Note: the PDK is modified. The flow below ran on IHP SG13G2 with a modified .lib file, in which the cells' delays, pin capacitances and power were randomly rescaled. The results are therefore not those of the original IHP SG13G2. The other PDK files (.lef, .gds, wire RC) are unchanged.

<file path="config.mk">
export PLATFORM = ihp-sg13g2
export DESIGN_NAME = result_display_driver
export DESIGN_NICKNAME = d
export VERILOG_FILES = /design/src/rtl/result_display_driver.sv
export SDC_FILE = /design/constraint.sdc
export NUM_CORES = 1
export LEC_CHECK = 0
export ABC_AREA = 1
export BUFFER_PORTS_ARGS = -buffer_cell sg13g2_buf_2
export CORE_MARGIN = 20
export CORE_UTILIZATION = 61
export CTS_CLUSTER_SIZE = 7
export DETAILED_ROUTE_END_ITERATION = 12
export LIB_FILES = /design/modified/sg13g2_stdcell_typ_1p20V_25C.lib
export PLACE_DENSITY = 0.89
export REMOVE_ABC_BUFFERS = 1
export SYNTH_ARGS = -nofsm -noshare
export SYNTH_HDL_FRONTEND = slang
export SYNTH_SLANG_ARGS = --single-unit
</file>
<file path="constraint.sdc">
create_clock -name clk -period 4.8 [get_ports clk]
set_input_delay 0.48 -clock clk [delete_from_list [all_inputs] [get_ports clk]]
set_output_delay 0.48 -clock clk [all_outputs]
set_load 0.1 [all_outputs]
</file>
<file path="src/rtl/result_display_driver.sv">
// Result display driver: captures a sign-magnitude result over valid/ready,
// blanks briefly on each new result, then scans it onto a 2-digit 7-segment display.
module result_display_driver #(
  parameter int unsigned SCAN_DIV     = 1000,
  parameter int unsigned BLANK_CYCLES = 8
) (
  input  logic       clk,
  input  logic       rst,
  input  logic       res_valid,
  output logic       res_ready,
  input  logic [2:0] res_mag,
  input  logic       res_sign,
  input  logic       res_zero,
  output logic [6:0] seg,
  output logic [1:0] an,
  output logic       err
);

  localparam int unsigned SCAN_W  = $clog2(SCAN_DIV + 1);
  localparam int unsigned BLANK_W = $clog2(BLANK_CYCLES + 1);

  localparam logic [6:0] SEG_DASH  = 7'h40;
  localparam logic [6:0] SEG_OFF   = 7'h00;
  localparam logic [1:0] AN_DIG0   = 2'b01;
  localparam logic [1:0] AN_DIG1   = 2'b10;

  typedef enum logic [1:0] {
    IDLE  = 2'd0,
    BLANK = 2'd1,
    SHOW  = 2'd2
  } state_t;

  state_t             state, nxt_state;
  logic [2:0]         mag, nxt_mag;
  logic               sign, nxt_sign;
  logic [SCAN_W-1:0]  scan_cnt, nxt_scan_cnt;
  logic               dig, nxt_dig;
  logic [BLANK_W-1:0] blank_cnt, nxt_blank_cnt;
  logic               nxt_err;
  logic               nxt_ready;
  logic [6:0]         nxt_seg;
  logic [1:0]         nxt_an;
  logic               accept;

  // 7-segment encoding for magnitudes 0..7, segments {g,f,e,d,c,b,a}
  function automatic logic [6:0] hex7(input logic [2:0] v);
    logic [6:0] s;
    case (v)
      3'd0:    s = 7'h3F;
      3'd1:    s = 7'h06;
      3'd2:    s = 7'h5B;
      3'd3:    s = 7'h4F;
      3'd4:    s = 7'h66;
      3'd5:    s = 7'h6D;
      3'd6:    s = 7'h7D;
      3'd7:    s = 7'h07;
      default: s = 7'h00;
    endcase
    return s;
  endfunction

  assign accept = res_valid && res_ready;

  // Next-state, capture and output decode; outputs are registered from next-state values
  always_comb begin
    nxt_state     = state;
    nxt_mag       = mag;
    nxt_sign      = sign;
    nxt_scan_cnt  = scan_cnt;
    nxt_dig       = dig;
    nxt_blank_cnt = blank_cnt;
    nxt_err       = err;
    nxt_ready     = 1'b1;
    nxt_seg       = SEG_DASH;
    nxt_an        = AN_DIG0;

    if (scan_cnt == SCAN_W'(SCAN_DIV - 1)) begin
      nxt_scan_cnt = '0;
      nxt_dig      = ~dig;
    end else begin
      nxt_scan_cnt = scan_cnt + SCAN_W'(1);
    end

    case (state)
      IDLE: begin
        if (accept) nxt_state = BLANK;
      end
      BLANK: begin
        if (blank_cnt == '0) nxt_state = SHOW;
        else                 nxt_blank_cnt = blank_cnt - BLANK_W'(1);
      end
      SHOW: begin
        if (accept) nxt_state = BLANK;
      end
      default: nxt_state = IDLE;
    endcase

    // Zero flag forces an unsigned zero so negative zero never reaches the display
    if (accept) begin
      nxt_mag       = res_zero ? 3'd0 : res_mag;
      nxt_sign      = res_zero ? 1'b0 : res_sign;
      nxt_err       = (res_zero != (res_mag == 3'd0));
      nxt_blank_cnt = BLANK_W'(BLANK_CYCLES - 1);
    end

    nxt_ready = (nxt_state != BLANK);
    nxt_an    = nxt_dig ? AN_DIG1 : AN_DIG0;

    case (nxt_state)
      IDLE:    nxt_seg = SEG_DASH;
      BLANK:   nxt_seg = SEG_OFF;
      SHOW:    nxt_seg = nxt_dig ? (nxt_sign ? SEG_DASH : SEG_OFF) : hex7(nxt_mag);
      default: nxt_seg = SEG_DASH;
    endcase
  end

  always_ff @(posedge clk) begin
    if (rst) begin
      state     <= IDLE;
      mag       <= 3'd0;
      sign      <= 1'b0;
      scan_cnt  <= '0;
      dig       <= 1'b0;
      blank_cnt <= '0;
      err       <= 1'b0;
      res_ready <= 1'b1;
      seg       <= SEG_DASH;
      an        <= AN_DIG0;
    end else begin
      state     <= nxt_state;
      mag       <= nxt_mag;
      sign      <= nxt_sign;
      scan_cnt  <= nxt_scan_cnt;
      dig       <= nxt_dig;
      blank_cnt <= nxt_blank_cnt;
      err       <= nxt_err;
      res_ready <= nxt_ready;
      seg       <= nxt_seg;
      an        <= nxt_an;
    end
  end

endmodule
</file>
<file path="ihp-sg13g2_excerpts/config.mk">
# Excerpt of ihp-sg13g2/config.mk
# A value set with ?= is a default, which the design's own settings replace.
export DONT_USE_CELLS += \
sg13g2_lgcp_1 \
sg13g2_sighold \
sg13g2_slgcp_1 \
sg13g2_dfrbp_2
export CORE_MARGIN ?= 17.5
export PLACE_DENSITY ?= 0.65
export MIN_ROUTING_LAYER    ?= Metal2
export MAX_ROUTING_LAYER    ?= Metal5
</file>
<file path="ihp-sg13g2_excerpts/tech.lef">
# Excerpt of ihp-sg13g2/lef/sg13g2_tech.lef
LAYER Metal1
  TYPE ROUTING ;
  DIRECTION HORIZONTAL ;
  PITCH 0.42 ;
  WIDTH 0.16 ;
END Metal1
LAYER Metal2
  TYPE ROUTING ;
  DIRECTION VERTICAL ;
  PITCH 0.48 ;
  WIDTH 0.20 ;
END Metal2
LAYER Metal3
  TYPE ROUTING ;
  DIRECTION HORIZONTAL ;
  PITCH 0.42 ;
  WIDTH 0.20 ;
END Metal3
LAYER Metal4
  TYPE ROUTING ;
  DIRECTION VERTICAL ;
  PITCH 0.48 ;
  WIDTH 0.20 ;
END Metal4
LAYER Metal5
  TYPE ROUTING ;
  DIRECTION HORIZONTAL ;
  PITCH 0.42 ;
  WIDTH 0.20 ;
END Metal5
# Excerpt of ihp-sg13g2/lef/sg13g2_stdcell.lef
SITE CoreSite
  CLASS CORE ;
  SIZE 0.48 BY 3.78 ;
END CoreSite
</file>
<file path="ihp-sg13g2_excerpts/setRC.tcl">
# Excerpt of ihp-sg13g2/setRC.tcl
# kohm/um and pF/um, for estimates until the routed wires are extracted.
set_layer_rc -layer Metal2 -resistance 2.53519E-03 -capacitance 1.69121E-04
set_layer_rc -layer Metal3 -resistance 1.54329E-03 -capacitance 1.82832E-04
set_layer_rc -layer Metal4 -resistance 6.31424E-04 -capacitance 1.66454E-04
set_layer_rc -layer Metal5 -resistance 6.84051E-04 -capacitance 8.57431E-05
set_wire_rc -signal -resistance 2.07259E-03 -capacitance 1.73072E-04
set_wire_rc -clock -resistance 2.48603E-03 -capacitance 1.44812E-04
</file>
<file path="ihp-sg13g2_excerpts/modified/cells.lib">
/* Modified .lib (not the original IHP SG13G2 values) */
/* An excerpt, not the whole library; the values are the modified ones that the flow read. Cells:
   for some kinds of gate, the type with the most total area after synthesis of run 1. It also
   covers part of the worst setup path after layout of run 1. Delay tables are given for some arcs
   of that path, cut to the rows and columns near its slews and loads. Further tables are examples,
   with their first few index points only. Everything else is left out. */
/* /design/modified/sg13g2_stdcell_typ_1p20V_25C.lib (modified) */
library (sg13g2_stdcell_typ_1p20V_25C) {
  delay_model : table_lookup;
  capacitive_load_unit (1,pf);
  leakage_power_unit : "1pW";
  time_unit : "1ns";
  voltage_unit : "1V";
  nom_voltage : 1.2;
  power_lut_template (POWER_7x7ds1) {
    variable_1 : input_transition_time;
    variable_2 : total_output_net_capacitance;
  }
  lu_table_template (TIMING_DELAY_7x7ds1) {
    variable_1 : input_net_transition;
    variable_2 : total_output_net_capacitance;
  }
  power_lut_template (passive_POWER_7x1ds1) {
    variable_1 : input_transition_time;
  }
  cell (sg13g2_a21oi_1) {
    area : 9.072;
    cell_leakage_power : 95.0159;
    pin (Y) {
      direction : "output";
      function : "!((A1*A2)+B1)";
      timing () {
        related_pin : "A2";
        timing_sense : negative_unate;
        timing_type : combinational;
        cell_fall (TIMING_DELAY_7x7ds1) {
          index_1 ("0.174, 0.3294, 0.6408");
          index_2 ("0.001, 0.0234");
          values ( \
            "0.106089, 0.241191", \
            "0.136632, 0.303058", \
            "0.178167, 0.399995" \
          );
        }
      }
      internal_power () {
        related_pin : "B1";
        rise_power (POWER_7x7ds1) {
          index_1 ("0.0186, 0.0966, 0.174");
          index_2 ("0.001, 0.0234, 0.039");
          values ( \
            "0.00180792, 0.00216864, 0.00213536", \
            "0.00176, 0.00196801, 0.00200673", \
            "0.00188415, 0.00190629, 0.00195426" \
          );
        }
      }
    }
    pin (A1) {
      direction : "input";
      capacitance : 0.00289336;
    }
    pin (A2) {
      direction : "input";
      capacitance : 0.00292751;
    }
    pin (B1) {
      direction : "input";
      capacitance : 0.00276316;
    }
  }
  cell (sg13g2_buf_1) {
    area : 7.2576;
    cell_leakage_power : 100.388;
    pin (X) {
      direction : "output";
      function : "A";
      timing () {
        related_pin : "A";
        timing_sense : positive_unate;
        timing_type : combinational;
        cell_rise (TIMING_DELAY_7x7ds1) {
          index_1 ("0.0186, 0.0966, 0.174");
          index_2 ("0.001, 0.0234, 0.039, 0.0648");
          values ( \
            "0.0949287, 0.220252, 0.303482, 0.440864", \
            "0.158481, 0.285025, 0.368391, 0.505558", \
            "0.198235, 0.326188, 0.409395, 0.546793" \
          );
        }
      }
    }
    pin (A) {
      direction : "input";
      capacitance : 0.00251236;
    }
  }
  cell (sg13g2_dfrbpq_1) {
    area : 48.9888;
    cell_leakage_power : 811.72;
    pin (Q) {
      direction : "output";
      function : "IQ";
      timing () {
        related_pin : "CLK";
        timing_sense : non_unate;
        timing_type : rising_edge;
        cell_rise (TIMING_DELAY_7x7ds1) {
          index_1 ("0.0186, 0.0966, 0.174");
          index_2 ("0.0234, 0.039");
          values ( \
            "0.270298, 0.323144", \
            "0.316836, 0.369823", \
            "0.348005, 0.400979" \
          );
        }
      }
    }
    pin (CLK) {
      direction : "input";
      capacitance : 0.00204956;
      internal_power () {
        rise_power (passive_POWER_7x1ds1) {
          index_1 ("0.0186, 0.0966, 0.174");
          values ( \
            "0.010384, 0.0100209, 0.0100457" \
          );
        }
      }
    }
    pin (D) {
      direction : "input";
      capacitance : 0.00105052;
    }
    pin (RESET_B) {
      direction : "input";
      capacitance : 0.00376413;
    }
    ff (IQ,IQN) {
      clear : "RESET_B'";
      clocked_on : "CLK";
      next_state : "D";
    }
  }
  cell (sg13g2_inv_1) {
    area : 5.4432;
    cell_leakage_power : 79.384;
    pin (Y) {
      direction : "output";
      function : "!(A)";
      timing () {
        related_pin : "A";
        timing_sense : negative_unate;
        timing_type : combinational;
        cell_rise (TIMING_DELAY_7x7ds1) {
          index_1 ("0.0966, 0.174, 0.3294, 0.6408");
          index_2 ("0.001, 0.0234, 0.039, 0.0648");
          values ( \
            "0.0422234, 0.135022, 0.182683, 0.258588", \
            "0.0524269, 0.170692, 0.223911, 0.30311", \
            "0.065137, 0.225872, 0.292999, 0.385099", \
            "0.0800517, 0.30601, 0.396513, 0.516912" \
          );
        }
      }
      internal_power () {
        related_pin : "A";
        rise_power (POWER_7x7ds1) {
          index_1 ("0.0186, 0.0966");
          index_2 ("0.001, 0.0234, 0.039");
          values ( \
            "0.00173094, 0.00222588, 0.00221908", \
            "0.00173043, 0.00195037, 0.00203776" \
          );
        }
      }
    }
    pin (A) {
      direction : "input";
      capacitance : 0.00275275;
    }
  }
  cell (sg13g2_nand2_1) {
    area : 7.2576;
    cell_leakage_power : 72.3086;
    pin (Y) {
      direction : "output";
      function : "!(A*B)";
      timing () {
        related_pin : "B";
        timing_sense : negative_unate;
        timing_type : combinational;
        cell_fall (TIMING_DELAY_7x7ds1) {
          index_1 ("0.0966, 0.174, 0.3294");
          index_2 ("0.001, 0.0234, 0.039");
          values ( \
            "0.110435, 0.305361, 0.424627", \
            "0.136847, 0.363264, 0.488404", \
            "0.170816, 0.458034, 0.598834" \
          );
        }
      }
    }
    pin (A) {
      direction : "input";
      capacitance : 0.00303023;
    }
    pin (B) {
      direction : "input";
      capacitance : 0.00312703;
    }
  }
  cell (sg13g2_nor2_1) {
    area : 7.2576;
    cell_leakage_power : 145.116;
    pin (Y) {
      direction : "output";
      function : "!(A+B)";
      timing () {
        related_pin : "A";
        timing_sense : negative_unate;
        timing_type : combinational;
        cell_fall (TIMING_DELAY_7x7ds1) {
          index_1 ("0.174, 0.3294");
          index_2 ("0.001, 0.0234");
          values ( \
            "0.117063, 0.279215", \
            "0.152576, 0.373208" \
          );
        }
      }
    }
    pin (A) {
      direction : "input";
      capacitance : 0.00322312;
    }
    pin (B) {
      direction : "input";
      capacitance : 0.0030942;
    }
  }
  cell (sg13g2_o21ai_1) {
    area : 9.072;
    cell_leakage_power : 144.37;
    pin (Y) {
      direction : "output";
      function : "!((A1+A2)*B1)";
      timing () {
        related_pin : "A1";
        timing_sense : negative_unate;
        timing_type : combinational;
        cell_rise (TIMING_DELAY_7x7ds1) {
          index_1 ("0.0186, 0.0966");
          index_2 ("0.001, 0.0234");
          values ( \
            "0.13502, 0.451727", \
            "0.192604, 0.517185" \
          );
        }
      }
    }
    pin (A1) {
      direction : "input";
      capacitance : 0.00313554;
    }
    pin (A2) {
      direction : "input";
      capacitance : 0.00310676;
    }
    pin (B1) {
      direction : "input";
      capacitance : 0.00298496;
    }
  }
  cell (sg13g2_or2_1) {
    area : 9.072;
    cell_leakage_power : 147.066;
    pin (X) {
      direction : "output";
      function : "(A+B)";
      timing () {
        related_pin : "A";
        timing_sense : positive_unate;
        timing_type : combinational;
        cell_rise (TIMING_DELAY_7x7ds1) {
          index_1 ("0.0186, 0.0966");
          index_2 ("0.001, 0.0234");
          values ( \
            "0.082859, 0.179841", \
            "0.13749, 0.235241" \
          );
        }
      }
    }
    pin (A) {
      direction : "input";
      capacitance : 0.00192563;
    }
    pin (B) {
      direction : "input";
      capacitance : 0.00179175;
    }
  }
  cell (sg13g2_tiehi) {
    area : 7.2576;
    cell_leakage_power : 63.292;
    pin (L_HI) {
      direction : "output";
      function : "1";
    }
  }
  cell (sg13g2_xnor2_1) {
    area : 14.5152;
    cell_leakage_power : 299.941;
    pin (Y) {
      direction : "output";
      function : "!(A^B)";
      timing () {
        related_pin : "A";
        timing_sense : non_unate;
        timing_type : combinational;
        cell_rise (TIMING_DELAY_7x7ds1) {
          index_1 ("0.0186, 0.0966");
          index_2 ("0.001, 0.0234, 0.039");
          values ( \
            "0.069627, 0.238611, 0.353724", \
            "0.10488, 0.279786, 0.395365" \
          );
        }
      }
    }
    pin (A) {
      direction : "input";
      capacitance : 0.00483474;
    }
    pin (B) {
      direction : "input";
      capacitance : 0.00437595;
    }
  }
}
</file>
The following results are with the modified .lib, not the original.
## Word level (Yosys, flattened, before mapping)

Memories as Yosys holds them, arrays and structs flattened.
Cells that the tools add are included.

- Add/subtract/negate cells: 2
- Reductions and logical operators: 10
- Bitwise gates (word level): 2
- Mux-type cells: 15
- Equal/unequal tests: 8

Operator list:

| cell | number |
|---|---|
| 3-bit 2-to-1 mux | 5 |
| 7-bit 2-to-1 mux | 2 |
| 7-bit one-hot mux with 2 select lines | 1 |
| 10-bit by 1-bit adder with 10-bit output, second input constant | 1 |
| 10-bit equality test, second input constant | 1 |
| 2-bit 2-to-1 mux | 3 |
| 2-bit OR reduction | 3 |
| 2-bit by 1-bit equality test with 1-bit output, second input constant | 2 |
| 2-bit equality test, second input constant | 2 |
| 4-bit logical NOT | 1 |
| 2-bit one-hot mux with 2 select lines | 1 |
| 2-bit AND reduction | 2 |
| 4-bit by 1-bit subtractor with 4-bit output, second input constant | 1 |
| 3-bit logical NOT | 1 |
| 1-bit 2-to-1 mux | 3 |
| 2-bit logical NOT | 1 |
| 2-bit by 1-bit inequality test with 1-bit output, second input constant | 1 |
| 2-bit inequality test, second input constant | 1 |
| 1-bit NOT | 2 |
| 2-bit nonzero test | 1 |
| 1-bit logical AND | 1 |
| 1-bit inequality test | 1 |

- Flip-flop bits (word level): 32
- Input bits: 8
- Memory bits (read-only): 56
- Output and inout port bits: 11
- Memories kept: 1

Memories:

| memory | depth | bits a word | rd ports | clocked after Yosys merged registers in | wr ports | line | text |
|---|---|---|---|---|---|---|---|
| (no name shown) | 8 | 7 | 1 | 0 | 0 | 48 | `case (v)` |

## Depth between registers and ports, before layout

Gate-level depths: netlist of run 1.

- Word-level depth: 5
- Depth in mapped cells: 11

## Least setup slack after synthesis of run 1

OpenSTA, ideal clock, no wires.

- Path type: register to register
- Start: register res_ready
- End: register seg[6]
- Slack: 2.829 ns
- Data required time: 4.658 ns
- Stages on the path, launching flop included: 12
- Data arrival time: 1.830 ns
- Library setup time: 0.142 ns
- Cell sequence: dfrbpq_1 -> nand2_1 -> inv_1 -> buf_2 -> a21oi_1 -> a21oi_1 -> inv_1 -> nand2_1 -> a21oi_1 -> inv_1 -> a21oi_1 -> inv_1

- Cells in the longest elaborated chain, start to end: 5
- Elaborated cells on any way between the ends: 11

RTL lines:

| element | line | text |
|---|---|---|
| from (decl) | 10 | `output logic res_ready,` |
| from (signal assigned) | 137 | `res_ready <= nxt_ready;` |
| 1-bit logical AND * | 62 | `assign accept = res_valid && res_ready;` |
| 3-bit 2-to-1 mux (tied with other cells) | 99 | `if (accept) begin` |
| memory read 8 x 7 bit (tied with other cells) | - |  |
| 7-bit 2-to-1 mux (tied with other cells) | 112 | `SHOW: nxt_seg = nxt_dig ? (nxt_sign ? SEG_DASH : SEG_OFF) : hex7(nxt_mag);` |
| 7-bit one-hot mux with 2 select lines * | 109 | `case (nxt_state)` |
| to (signal assigned) | 138 | `seg <= nxt_seg;` |
| to (decl) | 14 | `output logic [6:0] seg,` |

Mark *: on every way between the ends. The rest lies on a longest branch, timed or not.
A chain may end at the register's enable or synchronous reset.

## Worst setup path after layout of run 1

Same ends and word-level chain as after synthesis.

## The excerpt's cells in the synthesized netlist of run 1

Instances and area:

| cell | number | area (um^2) |
|---|---|---|
| dfrbpq_1 | 31 | 1518.7 |
| a21oi_1 | 29 | 263.1 |
| inv_1 | 40 | 217.7 |
| nand2_1 | 20 | 145.2 |
| nor2_1 | 17 | 123.4 |
| xnor2_1 | 3 | 43.5 |
| o21ai_1 | 3 | 27.2 |
| buf_1 | 2 | 14.5 |
| or2_1 | 1 | 9.1 |
| tiehi | 1 | 7.3 |
| other types (11) | 33 | 321.1 |
| all cells | 180 | 2690.8 |

## Slew, load and delay along the final worst setup path of run 1

Loads are pin plus wire capacitance. Wire resistance can move a delay away from a plain table lookup.

- Path type: register to register
- Launch clock arrival: 0.4857 ns

Arc by arc:

| cell | arc | transitions | input wire delay (ns) | input slew (ns) | fanout | output load (pF) | cell delay (ns) | arrival at the output (ns) |
|---|---|---|---|---|---|---|---|---|
| dfrbpq_1 | CLK -> Q | rise -> rise | 0.0000 | 0.0876 | 5 | 0.0252 | 0.3174 | 0.8031 |
| nand2_1 | B -> Y | rise -> fall | 0.0005 | 0.1322 | 2 | 0.0134 | 0.2388 | 1.0424 |
| inv_1 | A -> Y | fall -> rise | 0.0003 | 0.1793 | 6 | 0.0278 | 0.1874 | 1.2301 |
| buf_1 | A -> X | rise -> rise | 0.0002 | 0.1504 | 7 | 0.0305 | 0.3513 | 1.5816 |
| a21oi_1 | A2 -> Y | rise -> fall | 0.0007 | 0.2495 | 1 | 0.0046 | 0.1451 | 1.7275 |
| nor2_1 | B -> Y | fall -> rise | 0.0000 | 0.0852 | 3 | 0.0098 | 0.1957 | 1.9232 |
| nor2_1 | A -> Y | rise -> fall | 0.0000 | 0.2126 | 1 | 0.0049 | 0.1564 | 2.0796 |
| a21oi_1 | B1 -> Y | fall -> rise | 0.0000 | 0.1036 | 1 | 0.0075 | 0.1327 | 2.2124 |
| inv_1 | A -> Y | rise -> fall | 0.0001 | 0.1118 | 1 | 0.0047 | 0.0586 | 2.2711 |

- Data arrival time: 2.2712 ns
- Data required time: 5.1610 ns
- Slack: 2.8898 ns

The following results are with the modified .lib, not the original.
==> out/metrics.yaml, run 1 <==
sta:
  period_share_pct: 39.80
  tightest_slew_ns: 0.4162
  drv_fanout: 0
  finalHoldViolCount: 0
  relSlewSlack_pct: 83.40
  setup_viol: 0
  setup_slack_ns: 2.890
  rsz0062_at_grt: "no"
  tns_ns: 0
  fin_worst_skew_ns: 0.01258
  fin_crit_ns: 1.910
  fmax_mhz: 523.5
  drv_slew: 0
cells_and_area:
  drive_gt1_share_pct: 15.19
  syn_to_final_growth_pct: 17.13
  final_net_count: 246
  diodes: 0
  fin_cells: 237
detailed_routing:
  routed-via-count: 1209
  drc: 0
  routed_wl_um: 4239
  viasPerCell: 5.101
  wire_per_inst_um: 17.89
  firstDrtPassIters: 4
  drt-initial-drc-count: 45
  drtAntennaViolNets: 0
floorplan:
  start_util_pct: 67.16
  dieHeight_um: 106.4
  die_area_um2: 11320
  tap_cells: 0
  rows: 16
  io_pins: 19
  die_x_um: 106.4
  core_um2: 4006
power_and_ir_drop:
  p_per_area_nw_per_um2: 152.3
  totalPowerFinal_w: 0.0004800
  p_leak_nw: 82.86
  ir_drop_mv: 1.201
critical_path:
  crit_fanout: 7
  r2r_setup_slack_ns: 2.89
  startpoint_type: "register"
  end_kind: "register"
  critPathKind: "reg2reg"
  required_ns: 5.16
  cp.arrival_ns: 2.27
clock_tree:
  cts_tree: "built"
  root_buffer: "buf_2"
  cts_buffers: 9
  cts_max_level: 3
  postCtsSetupBuffers: 0
  insertion_delay_ns: 0.49
  clk_pin_slew_ns: 0.09
  post_cts_resized: 0
  cts.hold.buffers_added: 0
  cts_buffer_depth: 2
  clock-sinks: 31
place:
  gp_congestion: 0.4650
  io_buffers: 18
  dp_hpwl_um: 3221
  preCtsSetupSlack_ns: 2.710
  dp_cells: 227
logic_synthesis:
  synth_area_um2: 2691
  synth_top_cell_area_share_pct: 56.44
  synth_common_cells: "40 x inv_1, 31 x dfrbpq_1, 29 x a21oi_1"
  syn_inst: 180
  yosysSeqAreaShare_pct: 56.44
  synth.area.top_cells: "dfrbpq_1 56%, a21oi_1 9.8%, inv_1 8.1%"
  yosysUniqueCellTypes: 21
  yosys.area.top_type: "dfrbpq_1"
  ys.flop_type: "dfrbpq_1"
  post_synth.cell_area_avg_um2: 14.95
  yosysMostFrequentCell: "inv_1"
  ys_ff_latch: 31
  yosysWarnings: 1
grt:
  grt_pass1_wl_um: 7092
  grt_pass1_vias: 1232
  grt_overflow_total: 0
  antenna_found_initial: 0
  grt_start_max_net_pins: 9
  grt_use_total_pct: 5.873
run_status:
  outcome: "finished, final reports clean"
hold_path:
  hold_path_class: "in2reg"
job:
  drv_cap: 0
through the flow:
step	hold slack [ns]	instance area [um^2]	utilization, %
final	0.2611	3152	78.67
after global routing	0.2179	3152	78.67
after CTS	0.2376	3152	78.67
after detailed placement	0.3856	3063	76.45
after global placement	0.3833	3063	76.45
after floorplan	0.3625	2885	-
where the power goes:
group / switching, W / internal (W) / total (W)
combinational: 0.0000429 / 0.0000144 / 0.0000573
sequential: 0.00000453 / 0.000336 / 0.000340
clock: 0.0000479 / 0.0000344 / 0.0000823
total: 0.0000953 / 0.000385 / 0.000480
critical path, cell delays in order, from the launching register on:
cell and delay, ns:
dfrbpq_1 0.32, nand2_1 0.24, inv_1 0.19, buf_1 0.35
a21oi_1 0.15, nor2_1 0.20, nor2_1 0.16, a21oi_1 0.13
inv_1 0.06
cells in the final DEF (no fill, tap or decap), types with 2 or more instances in the layout:
cell type,synthesis,layout
buf_2,1,27
dfrbpq_1,31,31
nor2b_1,4,4
a21oi_1,29,29
nor2_1,17,17
nand3_1,7,7
xnor2_1,3,3
nor2_2,4,4
o21ai_1,3,3
buf_1,2,3
nand2_1,20,20
tiehi,1,31
inv_1,40,40
nand2_2,2,2
nor3_1,7,7
nand2b_1,4,4
cells by family after synthesis:
kind of cell | synth area share, %
AO/OA/AOI/OAI | 10.79
XOR/XNOR | 1.618
buffers and inverters | 9.238
flip-flops | 56.44
other | 0.2697
AND/OR/NAND/NOR | 21.65
layout make-up:
class / count / area (um^2)
clock buffer: 10 / 88.91
fill: 171 / 854.6
inverter: 41 / 225.0
multi-input combinational: 104 / 916.3
sequential: 31 / 1519
tie: 31 / 225.0
timing repair buffer: 20 / 177.8
state kept, by name (all words and copies together) (netlist names):
signal     count
scan_cnt      10
seg            7
blank_cnt      4
mag            3
an             2
state          2
err            1
res_ready      1
sign           1
worst paths after layout:
kind | start | to | cells after the start
min | rst | blank_cnt[2] | 2
max reg2reg | res_ready | seg[6] | 8
max | res_ready | seg[6] | 8
min reg2reg | scan_cnt[7] | scan_cnt[7] | 2
routing by layer:
metal   vias to the layer above  GRT usage (%)  share of wire [%]  routed length (um)
Metal1                      664              -                  -                   -
Metal2                      526          15.81                 57                2428
Metal3                       19          8.489                 40                1714
Metal4                        0         0.1751                2.3                  97
Metal5                        -              0                  0                   0
Note: power is estimated with default switching activity, not from simulation.
==> run 2, diff against run 1 <==
--- a/config.mk
+++ b/config.mk
@@ -8,11 +8,11 @@
 export ABC_AREA = 1
 export BUFFER_PORTS_ARGS = -buffer_cell sg13g2_buf_2
 export CORE_MARGIN = 20
-export CORE_UTILIZATION = 61
+export CORE_UTILIZATION = 57
 export CTS_CLUSTER_SIZE = 7
 export DETAILED_ROUTE_END_ITERATION = 12
 export LIB_FILES = /design/modified/sg13g2_stdcell_typ_1p20V_25C.lib
-export PLACE_DENSITY = 0.89
+export PLACE_DENSITY = 0.84
 export REMOVE_ABC_BUFFERS = 1
 export SYNTH_ARGS = -nofsm -noshare
 export SYNTH_HDL_FRONTEND = slang
==> constraint.sdc (replaced) <==
create_clock -name clk -period 1.9 [get_ports clk]
set_input_delay 0.19 -clock clk [delete_from_list [all_inputs] [get_ports clk]]
set_output_delay 0.19 -clock clk [all_outputs]
set_load 0.1 [all_outputs]
The following results are with the modified .lib, not the original.
==> run 2 against run 1 <==
Sequential share of layout area is 1.5 points lower; cell area rose by 3.5%; total power grew to 2.5 times the previous value; worst hold slack worse by 0.19 ns; non-clock buffer count is 10 higher; largest power group unchanged; count of clock-buffer cells in the layout stayed put; die area increased by 4.3%; combinational power increased to 2.6 times the previous value; worst setup slack worse by 2.9 ns; clock skew increased by 0.0019 ns; wire length decreased by 5.0%; critical endpoint is now seg[3].
==> out/metrics.yaml, run 2 (synthesis gave the netlist of run 1 again) <==
place:
  io_buffers: 18  # unchanged
  dp_hpwl_um: 3124  # was 3221 um
  place_area_um2: 3070  # was 3063 um^2
  gp_congestion: 0.5288  # was 0.4650
  dp_cells: 228  # was 227
critical_path:
  required_ns: 2.25  # was 5.16 ns
  startpoint_type: "register"  # unchanged
  cp.arrival_ns: 2.25  # was 2.27 ns
  end_kind: "register"  # unchanged
  crit_fanout: 6  # was 7
  critPathKind: "reg2reg"  # unchanged
detailed_routing:
  viasPerCell: 4.927  # was 5.101
  firstDrtPassIters: 4  # unchanged
  drc: 0  # unchanged
  routed_wl_um: 4028  # was 4239 um
  drtAntennaViolNets: 0  # unchanged
  routed-via-count: 1217  # was 1,209
  drt-initial-drc-count: 82  # was 45
  wire_per_inst_um: 16.31  # was 17.89 um
clock_tree:
  cts_tree: "built"  # unchanged
  clk_pin_slew_ns: 0.09  # about the same
  insertion_delay_ns: 0.50  # was 0.49 ns
  cts_buffers: 9  # unchanged
  cts_max_level: 3  # unchanged
  root_buffer: "buf_2"  # unchanged
  cts_buffer_depth: 2  # unchanged
  clock-sinks: 31  # unchanged
cells_and_area:
  final_area_um2: 3260  # was 3152 um^2
  diodes: 0  # unchanged
  regMostFlops: "scan_cnt"  # unchanged
  most-common-layout-cells: "40 x inv_1, 31 x tiehi, 29 x a21oi_1, 29 x dfrbpq_1, 27 x buf_2"  # was 40 x inv_1, 31 x dfrbpq_1, 31 x tiehi
  multi_input_area_um2: 930.8  # was 916.3 um^2
  reg_top3: "scan_cnt x10, seg x7, blank_cnt x4"  # unchanged
  layout_commonest_cell: "inv_1"  # unchanged
  syn_to_final_growth_pct: 21.17  # was 17.13%
  largest_register_ffs: 10  # unchanged
  final_net_count: 256  # was 246
  num-fill-cells: 216  # was 171
  ff_latch_area_um2: 1522  # was 1519 um^2
  drive_gt1_share_pct: 17.00  # was 15.19%
  fin_cells: 247  # was 237
power_and_ir_drop:
  p_per_area_nw_per_um2: 372.9  # was 152.3 nW/um^2
  p_leak_nw: 97.41  # was 82.86 nW
  totalPowerFinal_w: 0.001216  # was 0.0004800 W
  ir_drop_mv: 2.952  # was 1.201 mV
floorplan:
  start_util_pct: 61.43  # was 67.16%
  core_um2: 4380  # was 4006 um^2
  die_x_um: 108.7  # was 106.4 um
  die_area_um2: 11820  # was 11,320 um^2
  dieHeight_um: 108.7  # was 106.4 um
  tap_cells: 0  # unchanged
  rows: 17  # was 16
  io_pins: 19  # unchanged
grt:
  grt_start_max_net_pins: 9  # unchanged
  antenna_found_initial: 0  # unchanged
  grt_pass1_vias: 1214  # was 1,232
  grt_pass1_wl_um: 6775  # was 7092 um
  grt_overflow_total: 0  # unchanged
  grt_use_total_pct: 5.228  # was 5.873%
sta:
  relSlewSlack_pct: 83.17  # was 83.40%
  rsz0062_at_grt: "yes"  # was no
  fin_crit_ns: 1.899  # was 1.910 ns
  finalHoldViolCount: 0  # unchanged
  setup_viol: 0  # unchanged
  fmax_mhz: 526.6  # was 523.5 MHz
  fin_worst_skew_ns: 0.01452  # was 0.01258 ns
  drv_fanout: 0  # unchanged
  drv_slew: 0  # unchanged
  period_share_pct: 99.95  # was 39.80%
  tightest_slew_ns: 0.4221  # was 0.4162 ns
run_status:
  outcome: "finished, final reports clean"  # unchanged
hold_path:
  hold_path_class: "in2reg"  # unchanged
job:
  drv_cap: 0  # unchanged
-- run 2: changes by cell type in the layout (fill, tap and decap cells not counted) --
cell           before  now
buf_1               3   11
dlygate4sd3_1       0    2
dfrbpq_2            0    2
nand2_2             2    5
dfrbpq_1           31   29
nor2_2              4    5
nand2_1            20   17
nor2_1             17   16
-- run 2: path summary, 6_finish.rpt --
kind,start,to,slack [ns],depth (start not counted)
min reg2reg,blank_cnt[3],blank_cnt[3],0.43,2
max,scan_cnt[0],seg[3],0.0009,7
min,res_mag[2],err,0.07,4
max reg2reg,scan_cnt[0],seg[3],0.0009,7
-- run 2: critical path: stages (launching register included) --
cell and delay (ns):
dfrbpq_2 0.27, nand2_2 0.15, nor2_2 0.22, nand3_1 0.26, xnor2_1 0.26, nor2_2 0.33
nand2b_1 0.21, inv_1 0.06
-- run 2: per-layer routing --
metal / global-route usage [%] / up-vias / wire, um
Metal5: 0 / - / 0
Metal4: 0 / 0 / 94
Metal3: 7.437 / 24 / 1544
Metal2: 14.40 / 515 / 2389
Metal1: - / 678 / -
-- run 2: cell type report --
class | count | area share [%]
multi-input cells | 104 | 28.55
flip-flops and latches | 31 | 46.69
repair buffers | 30 | 8.236
clock buffers | 10 | 2.727
inverters | 41 | 6.900
tie cells | 31 | 6.900
-- run 2: stage by stage --
step / util (%) / setup slack (ns) / setup TNS, ns / hold WS, ns
6_report: 74.44 / 0.0009395 / 0 / 0.07048
2_1_floorplan: - / -0.08183 / -0.2955 / 0.2525
4_1_cts: 72.49 / 0.006937 / 0 / 0.007576
5_1_grt: 74.44 / -0.1678 / -1.362 / 0.03386
3_3_place_gp: 70.09 / 0.1855 / 0 / 0.3920
3_5_place_dp: 70.09 / 0.05034 / 0 / 0.4063
-- run 2: what timing repair did --
| action | 4_1_cts | 5_1_grt |
|---|---|---|
| setup buffers | 0 | 7 |
| hold buffers | 1 | 1 |
| setup endpoints to repair | 0 | 11 |
| gates resized for setup | 0 | 6 |
| endpoints found under the hold margin | 3 | 1 |
-- run 2: where the power goes --
group | switching [W] | total [W] | internal, W
Combinational | 0.000108 | 0.000148 | 0.0000402
Sequential | 0.0000110 | 0.000861 | 0.000850
Clock | 0.000120 | 0.000207 | 0.0000869
Total | 0.000239 | 0.00122 | 0.000977
